**src/rtl/mips_lsu_avalon.sv**
```systemverilog
// Load/store unit bridging the MIPS core memory port to an Avalon-MM master.
// One request in flight; lane select, extension, LWL/LWR merge and optional bus timeout.
module mips_lsu_avalon #(
    parameter int ADDR_W  = 32,
    parameter int DATA_W  = 32,
    parameter int TIMEOUT = 0
) (
    input  logic                  clk,
    input  logic                  reset,
    input  logic                  req_valid,
    output logic                  req_ready,
    input  logic [3:0]            req_op,
    input  logic [ADDR_W-1:0]     req_addr,
    input  logic [31:0]           req_wdata,
    input  logic [31:0]           req_rt_old,
    output logic                  resp_valid,
    output logic [31:0]           resp_rdata,
    output logic                  resp_err,
    output logic [ADDR_W-1:0]     address,
    output logic                  read,
    output logic                  write,
    input  logic                  waitrequest,
    output logic [DATA_W-1:0]     writedata,
    output logic [DATA_W/8-1:0]   byteenable,
    input  logic [DATA_W-1:0]     readdata
);

    localparam int NB     = DATA_W / 8;
    localparam int NL     = NB / 4;
    localparam int OFF_W  = $clog2(NB);
    localparam int LANE_W = (NL > 1) ? $clog2(NL) : 1;
    localparam int CNT_W  = (TIMEOUT > 0) ? $clog2(TIMEOUT + 1) : 1;
    localparam logic [CNT_W-1:0] CNT_LAST = CNT_W'((TIMEOUT > 0) ? TIMEOUT - 1 : 0);

    localparam logic [3:0] OP_LB  = 4'd0;
    localparam logic [3:0] OP_LBU = 4'd1;
    localparam logic [3:0] OP_LH  = 4'd2;
    localparam logic [3:0] OP_LHU = 4'd3;
    localparam logic [3:0] OP_LW  = 4'd4;
    localparam logic [3:0] OP_LWL = 4'd5;
    localparam logic [3:0] OP_LWR = 4'd6;
    localparam logic [3:0] OP_SB  = 4'd8;
    localparam logic [3:0] OP_SH  = 4'd9;
    localparam logic [3:0] OP_SW  = 4'd10;

    typedef enum logic [1:0] {IDLE, BUS, RESP} state_t;

    state_t              state, next_state;
    logic [3:0]          op_q;
    logic [1:0]          off_q;
    logic [LANE_W-1:0]   lane_q;
    logic [31:0]         rt_q;
    logic [CNT_W-1:0]    tmo_cnt;

    logic [1:0]          req_off;
    logic [LANE_W-1:0]   req_lane;
    logic [LANE_W+1:0]   req_byte;
    logic                req_illegal, req_misaligned;
    logic [DATA_W-1:0]   st_wdata;
    logic [NB-1:0]       st_be;
    logic                accept_ok, accept_err, bus_done, bus_tmo;
    logic [31:0]         word, load_result;
    logic [7:0]          byte_v;
    logic [15:0]         half_v;
    logic [2:0]          off_p1;

    assign req_off   = req_addr[1:0];
    assign req_byte  = {req_lane, req_off};
    assign req_ready = (state == IDLE);

    generate
        if (NL > 1) begin : g_lane
            assign req_lane = req_addr[OFF_W-1:2];
        end else begin : g_nolane
            assign req_lane = '0;
        end
    endgenerate

    always_comb begin
        req_illegal    = 1'b0;
        req_misaligned = 1'b0;
        case (req_op)
            OP_LB, OP_LBU, OP_LWL, OP_LWR, OP_SB: ;
            OP_LH, OP_LHU, OP_SH:                 req_misaligned = req_off[0];
            OP_LW, OP_SW:                         req_misaligned = (req_off != 2'd0);
            default:                              req_illegal    = 1'b1;
        endcase
    end

    // Store data is replicated across the bus so the enabled lanes always carry it.
    always_comb begin
        st_wdata = '0;
        st_be    = '1;
        case (req_op)
            OP_SB: begin
                st_wdata = {NB{req_wdata[7:0]}};
                st_be    = NB'(1) << req_byte;
            end
            OP_SH: begin
                st_wdata = {(NB/2){req_wdata[15:0]}};
                st_be    = NB'(3) << req_byte;
            end
            OP_SW: begin
                st_wdata = {NL{req_wdata}};
                st_be    = NB'(4'hF) << {req_lane, 2'b00};
            end
            default: ;
        endcase
    end

    always_comb begin
        word = readdata[31:0];
        for (int i = 1; i < NL; i++) begin
            if (lane_q == LANE_W'(i)) word = readdata[32*i +: 32];
        end
        byte_v = word[{off_q, 3'b000} +: 8];
        half_v = word[{off_q[1], 4'b0000} +: 16];
        off_p1 = {1'b0, off_q} + 3'd1;
        case (op_q)
            OP_LB:   load_result = {{24{byte_v[7]}}, byte_v};
            OP_LBU:  load_result = {24'd0, byte_v};
            OP_LH:   load_result = {{16{half_v[15]}}, half_v};
            OP_LHU:  load_result = {16'd0, half_v};
            OP_LWL:  load_result = (word << {~off_q, 3'b000})
                                 | (rt_q & (32'hFFFF_FFFF >> {off_p1, 3'b000}));
            OP_LWR:  load_result = (word >> {off_q, 3'b000})
                                 | (rt_q & ~(32'hFFFF_FFFF >> {off_q, 3'b000}));
            OP_LW:   load_result = word;
            default: load_result = 32'd0;
        endcase
    end

    always_comb begin
        next_state = state;
        accept_ok  = 1'b0;
        accept_err = 1'b0;
        bus_done   = 1'b0;
        bus_tmo    = 1'b0;
        case (state)
            IDLE: begin
                if (req_valid) begin
                    if (req_illegal || req_misaligned) begin
                        accept_err = 1'b1;
                        next_state = RESP;
                    end else begin
                        accept_ok  = 1'b1;
                        next_state = BUS;
                    end
                end
            end
            BUS: begin
                if (!waitrequest) begin
                    bus_done   = 1'b1;
                    next_state = RESP;
                end else if ((TIMEOUT > 0) && (tmo_cnt == CNT_LAST)) begin
                    bus_tmo    = 1'b1;
                    next_state = RESP;
                end
            end
            RESP:    next_state = IDLE;
            default: next_state = IDLE;
        endcase
    end

    // Bus fields are latched once at accept so they stay stable across stalls.
    always_ff @(posedge clk) begin
        if (reset) begin
            state      <= IDLE;
            op_q       <= '0;
            off_q      <= '0;
            lane_q     <= '0;
            rt_q       <= '0;
            tmo_cnt    <= '0;
            read       <= 1'b0;
            write      <= 1'b0;
            address    <= '0;
            writedata  <= '0;
            byteenable <= '0;
            resp_valid <= 1'b0;
            resp_err   <= 1'b0;
            resp_rdata <= '0;
        end else begin
            state      <= next_state;
            resp_valid <= 1'b0;
            if (accept_ok) begin
                op_q       <= req_op;
                off_q      <= req_off;
                lane_q     <= req_lane;
                rt_q       <= req_rt_old;
                tmo_cnt    <= '0;
                address    <= {req_addr[ADDR_W-1:OFF_W], {OFF_W{1'b0}}};
                writedata  <= st_wdata;
                byteenable <= st_be;
                read       <= ~req_op[3];
                write      <= req_op[3];
            end
            if ((state == BUS) && waitrequest) tmo_cnt <= tmo_cnt + CNT_W'(1);
            if (bus_done || bus_tmo) begin
                read  <= 1'b0;
                write <= 1'b0;
            end
            if (accept_err || bus_tmo) begin
                resp_valid <= 1'b1;
                resp_err   <= 1'b1;
                resp_rdata <= '0;
            end
            if (bus_done) begin
                resp_valid <= 1'b1;
                resp_err   <= 1'b0;
                resp_rdata <= op_q[3] ? 32'd0 : load_result;
            end
        end
    end

endmodule
```
**config.mk**
```make
export PLATFORM = ihp-sg13g2
export DESIGN_NAME = mips_lsu_avalon
export DESIGN_NICKNAME = d
export VERILOG_FILES = /design/src/rtl/mips_lsu_avalon.sv
export SDC_FILE = /design/constraint.sdc
export NUM_CORES = 1
export LEC_CHECK = 0
export BUFFER_PORTS_ARGS = -buffer_cell sg13g2_buf_2
export CAP_MARGIN = 20
export CORE_ASPECT_RATIO = 0.8
export CORE_MARGIN = 25
export CORE_UTILIZATION = 45
export CTS_CLUSTER_DIAMETER = 40
export DETAILED_ROUTE_END_ITERATION = 8
export MAX_ROUTING_LAYER = Metal4
export PLACE_DENSITY = 0.78
export SYNTH_ARGS = -nofsm -noshare
export SYNTH_HDL_FRONTEND = slang
export SYNTH_SLANG_ARGS = --single-unit
```
**constraint.sdc**
```tcl
create_clock -name clk -period 1.23 [get_ports clk]
set_input_delay 0.1845 -clock clk [delete_from_list [all_inputs] [get_ports clk]]
set_output_delay 0.1845 -clock clk [all_outputs]
set_load 0.1 [all_outputs]
```
==> flow_summary.ini, run 1 <==
[timing]
drv_fanout = 1
period_share = 1.04
hold_viol_final = 0
fin_ws_ps = -50.2
rsz0062_at_grt = yes
period_needed_ps = 1280
finClkSkew_ps = 7.66
setup_viol = 9
max-slew-margin-rel = 0.877
worst_pin_slew_ps = 309
maxSlewViolCount = 0
fmax_ghz = 0.781

[worst_setup_path]
cp_slowest_stage_delay_ps = 190
rr_worst_depth = 8
crit_path_cell_trace = buf_8 -> buf_16 -> buf_1 -> mux2_1 -> a22oi_1 -> nand2_1 -> a221oi_1 -> o21ai_1
critPathMaxFanout = 8
r2r_setup_slack_ps = -50
crit-reg2reg-launch = off_q[0]
startpoint = off_q[0]
critPathCaptureType = flop
crit_required_ps = 1470
critPathArrivalTime_ps = 1520
start_kind = flop
crit_family = compound AO/OA/AOI/OAI gates
cp_slowest_cell = dfrbpq_2
crit_type = flop to flop
crit-reg2reg-capture = resp_rdata[20]
path_buf_inv = 3

[power]
ir_worst_vdd_mv = 12.3
p_seq_frac = 0.458
pwr-share-comb = 0.154
p_switching_mw = 3.18
powerDensity_nw_per_um2 = 651
internal_power_mw = 11.3
switching_share = 0.220
leakagePower_nw = 887
power_frac_clock = 0.387
p_total_mw = 14.5

[final_layout]
syn_to_final_growth_pct = 43.5
multiInputGateArea_um2 = 7060
mostFrequentLayoutCell = buf_2
fillers = 1671
final_cells = 1569
post-route-util = 0.662
antenna_cells = 0
drive_above_1_share = 0.269
final_nets = 1693
regArea_um2 = 6970
design_area_um2 = 22200
layout_common_cells = buf_2, nand2_1, tiehi

[detailed_routing]
drc_errors = 0
wl_per_cell_um = 28.5
drt_iter0_markers = 722
num_vias = 9023
drt.antenna.violating_nets = 0
viasPerCell = 5.75
drt-total-wl_mm = 44.7
drt_pass1_iterations = 5

[place]
place_inst = 1426
dp_hpwl_mm = 34.8
dp_slack_ps = -217
portBuffers = 238
post_dp_cell_area_um2 = 19200
gp_congestion = 0.691

[die]
die_h_um = 216
tapcell.inserted = 0
start_util = 0.461
placeableCoreArea_um2 = 33600
num_rows = 43
die_w_um = 258
dieArea_um2 = 55600
io_pins = 241

[clocking]
clkLatencyLatePin_ps = 370
path_clk_slew_ps = 20
cts_buffer_depth = 3
htree_levels = 5
cts_buffers = 49
cts_root_buf = buf_8
clock-sinks = 142
tritoncts = built

[global_route]
grt_pass1_wl_mm = 65.9
grt_pass1_vias = 9255
grt_antenna_before_repair = 0
grt_max_degree = 17
grt-ovfl-total = 0
grtUsageTotal = 0.141

[status]
status = complete, but fails checks
violations = max-fanout violations, negative setup slack

[synth]
syn_inst = 960
ys_types = 40
yosysWarningCount = 1
yosysSeqAreaShare = 0.449
netlist_area_um2 = 15500
avgSynthCellArea_um2 = 16.2
synth_ff_type = dfrbpq_1
ys_seq_elements = 142

[min_path]
min-delay-start = req_rt_old[23]
hp-class = primary input to flop
worst_hold_path.endpoint = rt_q[23]
min_path_cells = 3

[job]
maxCapViolations = 0
-- how the worst max path moves through the flow --
stage	end	depth (start not counted)	slack, ps
after CTS	resp_rdata[26]	6	4
after floorplan	resp_rdata[4]	6	-60
after global placement	resp_rdata[18]	7	-70
final	resp_rdata[20]	8	-50
after detailed placement	rt_q[24]	10	-220
after global routing	resp_rdata[22]	7	-80
-- tightest hold or removal path: stages --
cell and delay (ps):
buf_2 60, nand2_1 40, a21oi_1 70
-- cells in the mapped netlist (21+ instances only) --
cell / count / area, µm²
nand2_1: 198 / 1440
dfrbpq_1: 142 / 6960
a21oi_1: 119 / 1080
o21ai_1: 69 / 626
a221oi_1: 40 / 581
buf_1: 38 / 276
and2_1: 37 / 336
nand3_1: 32 / 290
nor2_1: 32 / 232
a22oi_1: 31 / 336
mux2_1: 30 / 544
nand2b_1: 27 / 245
buf_2: 21 / 191
-- stage by stage --
stage                     hold slack [ps]  setup TNS [ps]
final                                24.1            -124
after global routing                 2.90           -1400
after CTS                            2.68               0
after detailed placement              276           -8930
after global placement                272           -3530
after floorplan                       278            -714
-- cell type report --
| type | instances | area share |
|---|---|---|
| flip-flops and latches | 142 | 0.313 |
| multi-input cells | 703 | 0.317 |
| tie cells | 144 | 0.0470 |
| inverters | 17 | 0.00457 |
| clock buffers | 49 | 0.0676 |
| clock inverters | 14 | 0.00343 |
| repair buffers | 500 | 0.247 |
-- power by group through the flow --
| stage | registers [mW] | clock network, mW | logic (mW) |
|---|---|---|---|
| final | 6.63 | 5.61 | 2.24 |
| after global routing | 6.65 | 5.89 | 2.38 |
| after CTS | 6.63 | 5.66 | 2.16 |
| after detailed placement | 6.68 | 0 | 2.00 |
| after global placement | 6.67 | 0 | 1.97 |
| after floorplan | 7.11 | 0 | 0.993 |
-- what timing repair did --
action | in CTS | in global routing
pin swaps | 6 | 41
endpoints found under the setup margin | 29 | 39
hold buffers | 68 | 1
hold endpoints to repair | 68 | 1
resized for setup | 15 | 35
setup buffers | 4 | 8
-- metal layers --
metal,up-vias,wire (µm),global-route usage
Metal1,4534,-,-
Metal2,4089,23000,0.250
Metal3,400,19500,0.164
Metal4,0,2250,0.00330
Metal5,-,0,-
-- state kept, by name, summed over array words and instances (netlist names) --
signal,cells
address,30
byteenable,4
off_q,2
op_q,4
read,1
resp_err,1
resp_rdata,32
resp_valid,1
rt_q,32
state,2
write,1
writedata,32
-- logic make-up after synthesis --
group,after synthesis,synth area share
other,2,0.000936
AOI/OAI and AO/OA,284,0.190
DFF,142,0.449
buffers and inverters,113,0.0992
muxes,39,0.0561
and+or+nand+nor,380,0.205
Power figures use the tool's default switching activity.
==> run 2: changes to the inputs <==
--- a/config.mk
+++ b/config.mk
@@ -14,6 +14,7 @@
 export DETAILED_ROUTE_END_ITERATION = 8
 export MAX_ROUTING_LAYER = Metal4
 export PLACE_DENSITY = 0.78
+export RECOVER_POWER = 100
 export SYNTH_ARGS = -nofsm -noshare
 export SYNTH_HDL_FRONTEND = slang
 export SYNTH_SLANG_ARGS = --single-unit
==> flow_summary.ini, run 2 (same netlist as run 1, synthesis figures left out) <==
[status]
status = complete, but fails checks
violations = max-fanout violations, negative setup slack

[final_layout]
antenna_cells = 0
reg.largest.list = resp_rdata x32, rt_q x32, writedata x32
design_area_um2 = 22000
layout_common_cells = buf_2, nand2_1, buf_1
final_nets = 1693
mostFrequentLayoutCell = buf_2
drive_above_1_share = 0.214
syn_to_final_growth_pct = 41.9
fillers = 1708

[place]
post_dp_cell_area_um2 = 19200
gp_congestion = 0.691
dp_slack_ps = -217
dp_hpwl_mm = 34.8
portBuffers = 238

[timing]
max-slew-margin-rel = 0.819
hold_ws_ps = 25.4
worst_pin_slew_ps = 453
finClkSkew_ps = 9.24
drv_fanout = 1
period_needed_ps = 1280
fin_ws_ps = -51.0
period_share = 1.04
setup_viol = 10
setup-tns-final_ps = -167
fmax_ghz = 0.781
rsz0062_at_grt = yes
maxSlewViolCount = 0
hold_viol_final = 0

[global_route]
grt_antenna_before_repair = 0
metal4_usage = 0.00330
grtUsagemetal2 = 0.250
grt_pass1_vias = 9255
grt_max_degree = 17
top_usage_layer = Metal2
grt_pass1_wl_mm = 65.9
grtUsageTotal = 0.141
grtUsagemetal3 = 0.164
grt-ovfl-total = 0

[worst_setup_path]
start_kind = flop
critPathCaptureType = flop
crit_family = compound AO/OA/AOI/OAI gates
startpoint = off_q[0]
crit_required_ps = 1470
critPathArrivalTime_ps = 1530
cp_slowest_cell = dfrbpq_2
critPathMaxFanout = 8
crit-reg2reg-launch = off_q[0]
cp_slowest_stage_delay_ps = 190
path_buf_inv = 3
r2r_setup_slack_ps = -50
crit_type = flop to flop
crit_path_cell_trace = buf_8 -> buf_16 -> buf_1 -> mux2_1 -> a22oi_1 -> nand2_1 -> a221oi_1 -> o21ai_1

[clocking]
clock-sinks = 142
tritoncts = built
clkLatencyLatePin_ps = 370
cts_buffer_depth = 3
cts_root_buf = buf_8
path_clk_slew_ps = 30
cts_buffers = 49
htree_levels = 5

[detailed_routing]
drt_pass1_iterations = 5
drc_errors = 0
drt.antenna.violating_nets = 0
wl_per_cell_um = 28.4
viasPerCell = 5.75
drt_iter0_markers = 627
drt-total-wl_mm = 44.6
num_vias = 9019

[die]
dieArea_um2 = 55600
io_pins = 241
die_w_um = 258
placeableCoreArea_um2 = 33600
tapcell.inserted = 0
start_util = 0.461
die_h_um = 216
num_rows = 43

[power]
ir_worst_vdd_mv = 12.4
p_total_mw = 14.4
powerDensity_nw_per_um2 = 655
leakagePower_nw = 889

[min_path]
hp-class = primary input to flop
min-delay-start = req_rt_old[23]

[job]
maxCapViolations = 0
==> run 2: changes by cell type in the layout (fill, tap and decap cells not counted), moves of 2 or more <==
cell / before / now
buf_1: 109 / 191
buf_2: 277 / 202
buf_8: 68 / 63
buf_4: 7 / 5
nor2_1: 29 / 31
nor2_2: 8 / 6
==> run 2: final cells by class <==
type                       instances  area [µm²]  area share
clock inverter                    14        76.2     0.00346
sequential                       142        6970       0.317
multi-input combinational        703        7050       0.320
clock buffer                      49        1500      0.0684
timing repair buffer             500        5260       0.239
inverter                          17         102     0.00462
tie                              144        1050      0.0475
==> run 2: layer usage <==
layer	part of all wire	routed length, µm
Metal2	0.51	22900
Metal3	0.44	19500
Metal5	0	0
Metal4	0.049	2190
==> run 2: repair_timing <==
item,in CTS,in global routing
hold buffers,68,1
resized for setup,15,35
hold endpoints to repair,68,1
pin swaps,6,41
setup buffers,4,8
endpoints found under the setup margin,29,39
==> run 2: where the power goes <==
| group | internal (mW) | switching, mW | total (mW) |
|---|---|---|---|
| clock | 3.89 | 1.72 | 5.61 |
| combinational | 0.820 | 1.36 | 2.18 |
| sequential | 6.54 | 0.0950 | 6.63 |
| total | 11.2 | 3.18 | 14.4 |
==> run 2: tightest hold or removal path: cells and delay by family <==
| family | cells | cell delay (ps) |
|---|---|---|
| AND/OR/NAND/NOR | 1 | 40 |
| buffers and inverters | 1 | 60 |
| AO/OA/AOI/OAI | 1 | 70 |
==> run 2: per-stage QoR <==
| step | instances | utilization |
|---|---|---|
| 3_5_place_dp | 1426 | 0.570 |
| 6_report | 1569 | 0.654 |
| 3_3_place_gp | 1425 | 0.570 |
| 4_1_cts | 1561 | 0.653 |
| 2_1_floorplan | 1102 | - |
| 5_1_grt | 1569 | 0.654 |
==> run 2: final timing paths <==
kind	endpoint	cells past startpoint
max	resp_rdata[20]	8
min reg2reg	resp_rdata[20]	2
min	rt_q[23]	3
max reg2reg	resp_rdata[20]	8
==> run 3: changes to the inputs <==
--- a/config.mk
+++ b/config.mk
@@ -13,7 +13,7 @@
 export CTS_CLUSTER_DIAMETER = 40
 export DETAILED_ROUTE_END_ITERATION = 8
 export MAX_ROUTING_LAYER = Metal4
-export PLACE_DENSITY = 0.78
+export PLACE_DENSITY = 0.76
 export RECOVER_POWER = 100
 export SYNTH_ARGS = -nofsm -noshare
 export SYNTH_HDL_FRONTEND = slang
==> constraint.sdc (replaced) <==
create_clock -name clk -period 1.3 [get_ports clk]
set_input_delay 0.195 -clock clk [delete_from_list [all_inputs] [get_ports clk]]
set_output_delay 0.195 -clock clk [all_outputs]
set_load 0.1 [all_outputs]
==> flow_summary.ini, run 3 (same netlist as run 1, synthesis figures left out) <==
[worst_setup_path]
crit_type = flop to flop
critPathMaxFanout = 7
crit_path_cell_trace = buf_8 -> buf_1 -> nor2_2 -> nor2_2 -> nor4_2 -> buf_2 -> a221oi_1 -> a221oi_1
critPathCaptureType = flop
crit_required_ps = 1520
cp_slowest_stage_delay_ps = 210
critPathArrivalTime_ps = 1530
cp_slowest_cell = dfrbpq_2
start_kind = flop

[detailed_routing]
wl_metal2_mm = 21.8
wl_per_cell_um = 27.8
top_layer_used = Metal4
drc_errors = 0
viasPerCell = 5.63
wl_metal3_mm = 19.5
drt.antenna.violating_nets = 0
wl_metal4_mm = 1.60
drt-total-wl_mm = 42.9
drt_iter0_markers = 550
num_vias = 8693
drt_pass1_iterations = 5

[clocking]
clock-sinks = 142
cts_buffer_depth = 3
cts_root_buf = buf_8
clkLatencyLatePin_ps = 370
htree_levels = 5
cts_buffers = 49
path_clk_slew_ps = 30
tritoncts = built

[timing]
setup_viol = 1
drv_fanout = 1
period_needed_ps = 1310
rsz0062_at_grt = yes
worst_pin_slew_ps = 462
period_share = 1.01
max-slew-margin-rel = 0.816
fin_ws_ps = -13.8
finClkSkew_ps = 5.68
fmax_ghz = 0.761
maxSlewViolCount = 0
hold_viol_final = 0

[status]
status = complete, but fails checks
violations = max-fanout violations, negative setup slack

[place]
dp_hpwl_mm = 34.2
post_dp_cell_area_um2 = 19000
place_inst = 1416
gp_congestion = 0.716
portBuffers = 238

[final_layout]
final_nets = 1669
post-route-util = 0.635
multiInputGateArea_um2 = 7000
antenna_cells = 0
reg.largest.list = resp_rdata x32, rt_q x32, writedata x32
fillers = 1787
syn_to_final_growth_pct = 37.8
mostFrequentLayoutCell = buf_1
regArea_um2 = 6960
design_area_um2 = 21400
drive_above_1_share = 0.188
layout_common_cells = buf_1, nand2_1, buf_2
final_cells = 1545

[die]
placeableCoreArea_um2 = 33600
tapcell.inserted = 0
dieArea_um2 = 55600
num_rows = 43
start_util = 0.461
die_w_um = 258
die_h_um = 216
io_pins = 241

[power]
ir_worst_vdd_mv = 40.9
powerDensity_nw_per_um2 = 633
leakagePower_nw = 905

[job]
maxCapViolations = 0

[min_path]
hp-class = primary input to flop

[global_route]
grtUsageTotal = 0.138
grt_pass1_wl_mm = 64.0
grt_pass1_vias = 8896
grt-ovfl-total = 0
grt_antenna_before_repair = 0
grt_max_degree = 17
[run 3: cell count changes in the layout (fill, tap and decap cells not counted), sizes merged]
cell         before  now
buf             480  466
dlygate4sd3      69   59
[run 3: final cells by class]
type,instances,share of cell area
multi-input cells,703,0.328
flip-flops and latches,142,0.326
repair buffers,476,0.219
clock buffers,49,0.0704
tie cells,144,0.0489
inverters,17,0.00467
clock inverters,14,0.00357
[run 3: critical path, delay by kind of cell (launching register included)]
kind            cells  cell delay (ps)
flops               1              210
compound gates      2              350
buf+inv             3              310
simple gates        3              290
[run 3: through the flow]
| stage | setup TNS, ps | hold WS, ps | setup slack (ps) | power (mW) |
|---|---|---|---|---|
| after CTS | 0 | 0.695 | 15.7 | 13.6 |
| after global routing | -499 | 1.17 | -63.0 | 13.9 |
| after global placement | -393 | 272 | -28.5 | 8.15 |
| after detailed placement | -7860 | 275 | -304 | 8.18 |
| final | -13.8 | 14.4 | -13.8 | 13.5 |
| after floorplan | 0 | 278 | 9.38 | 7.66 |
[run 3: what timing repair did]
action	4_1_cts	5_1_grt
pin swaps	2	18
hold buffers	58	1
endpoints found under the setup margin	20	28
setup buffers	0	8
hold endpoints to repair	58	1
gates resized for setup	11	34
[run 3: path summary, 6_finish.rpt]
path	slack, ps	endpoint	cells past startpoint	from
setup / recovery	-10	resp_rdata[24]	8	off_q[1]
hold reg to reg	280	resp_rdata[17]	2	resp_rdata[17]
hold / removal	10	rt_q[16]	3	req_rt_old[16]
setup reg to reg	-10	resp_rdata[24]	8	off_q[1]
[run 3: power breakdown]
part / switching [mW] / total [mW] / internal [mW]
sequential: 0.0839 / 6.27 / 6.18
combinational: 1.26 / 1.96 / 0.701
clock: 1.62 / 5.30 / 3.68
[run 3: layer usage]
layer	up-vias	global-route usage
Metal5	-	-
Metal4	0	0.00176
Metal3	283	0.164
Metal2	3933	0.240
Metal1	4477	-
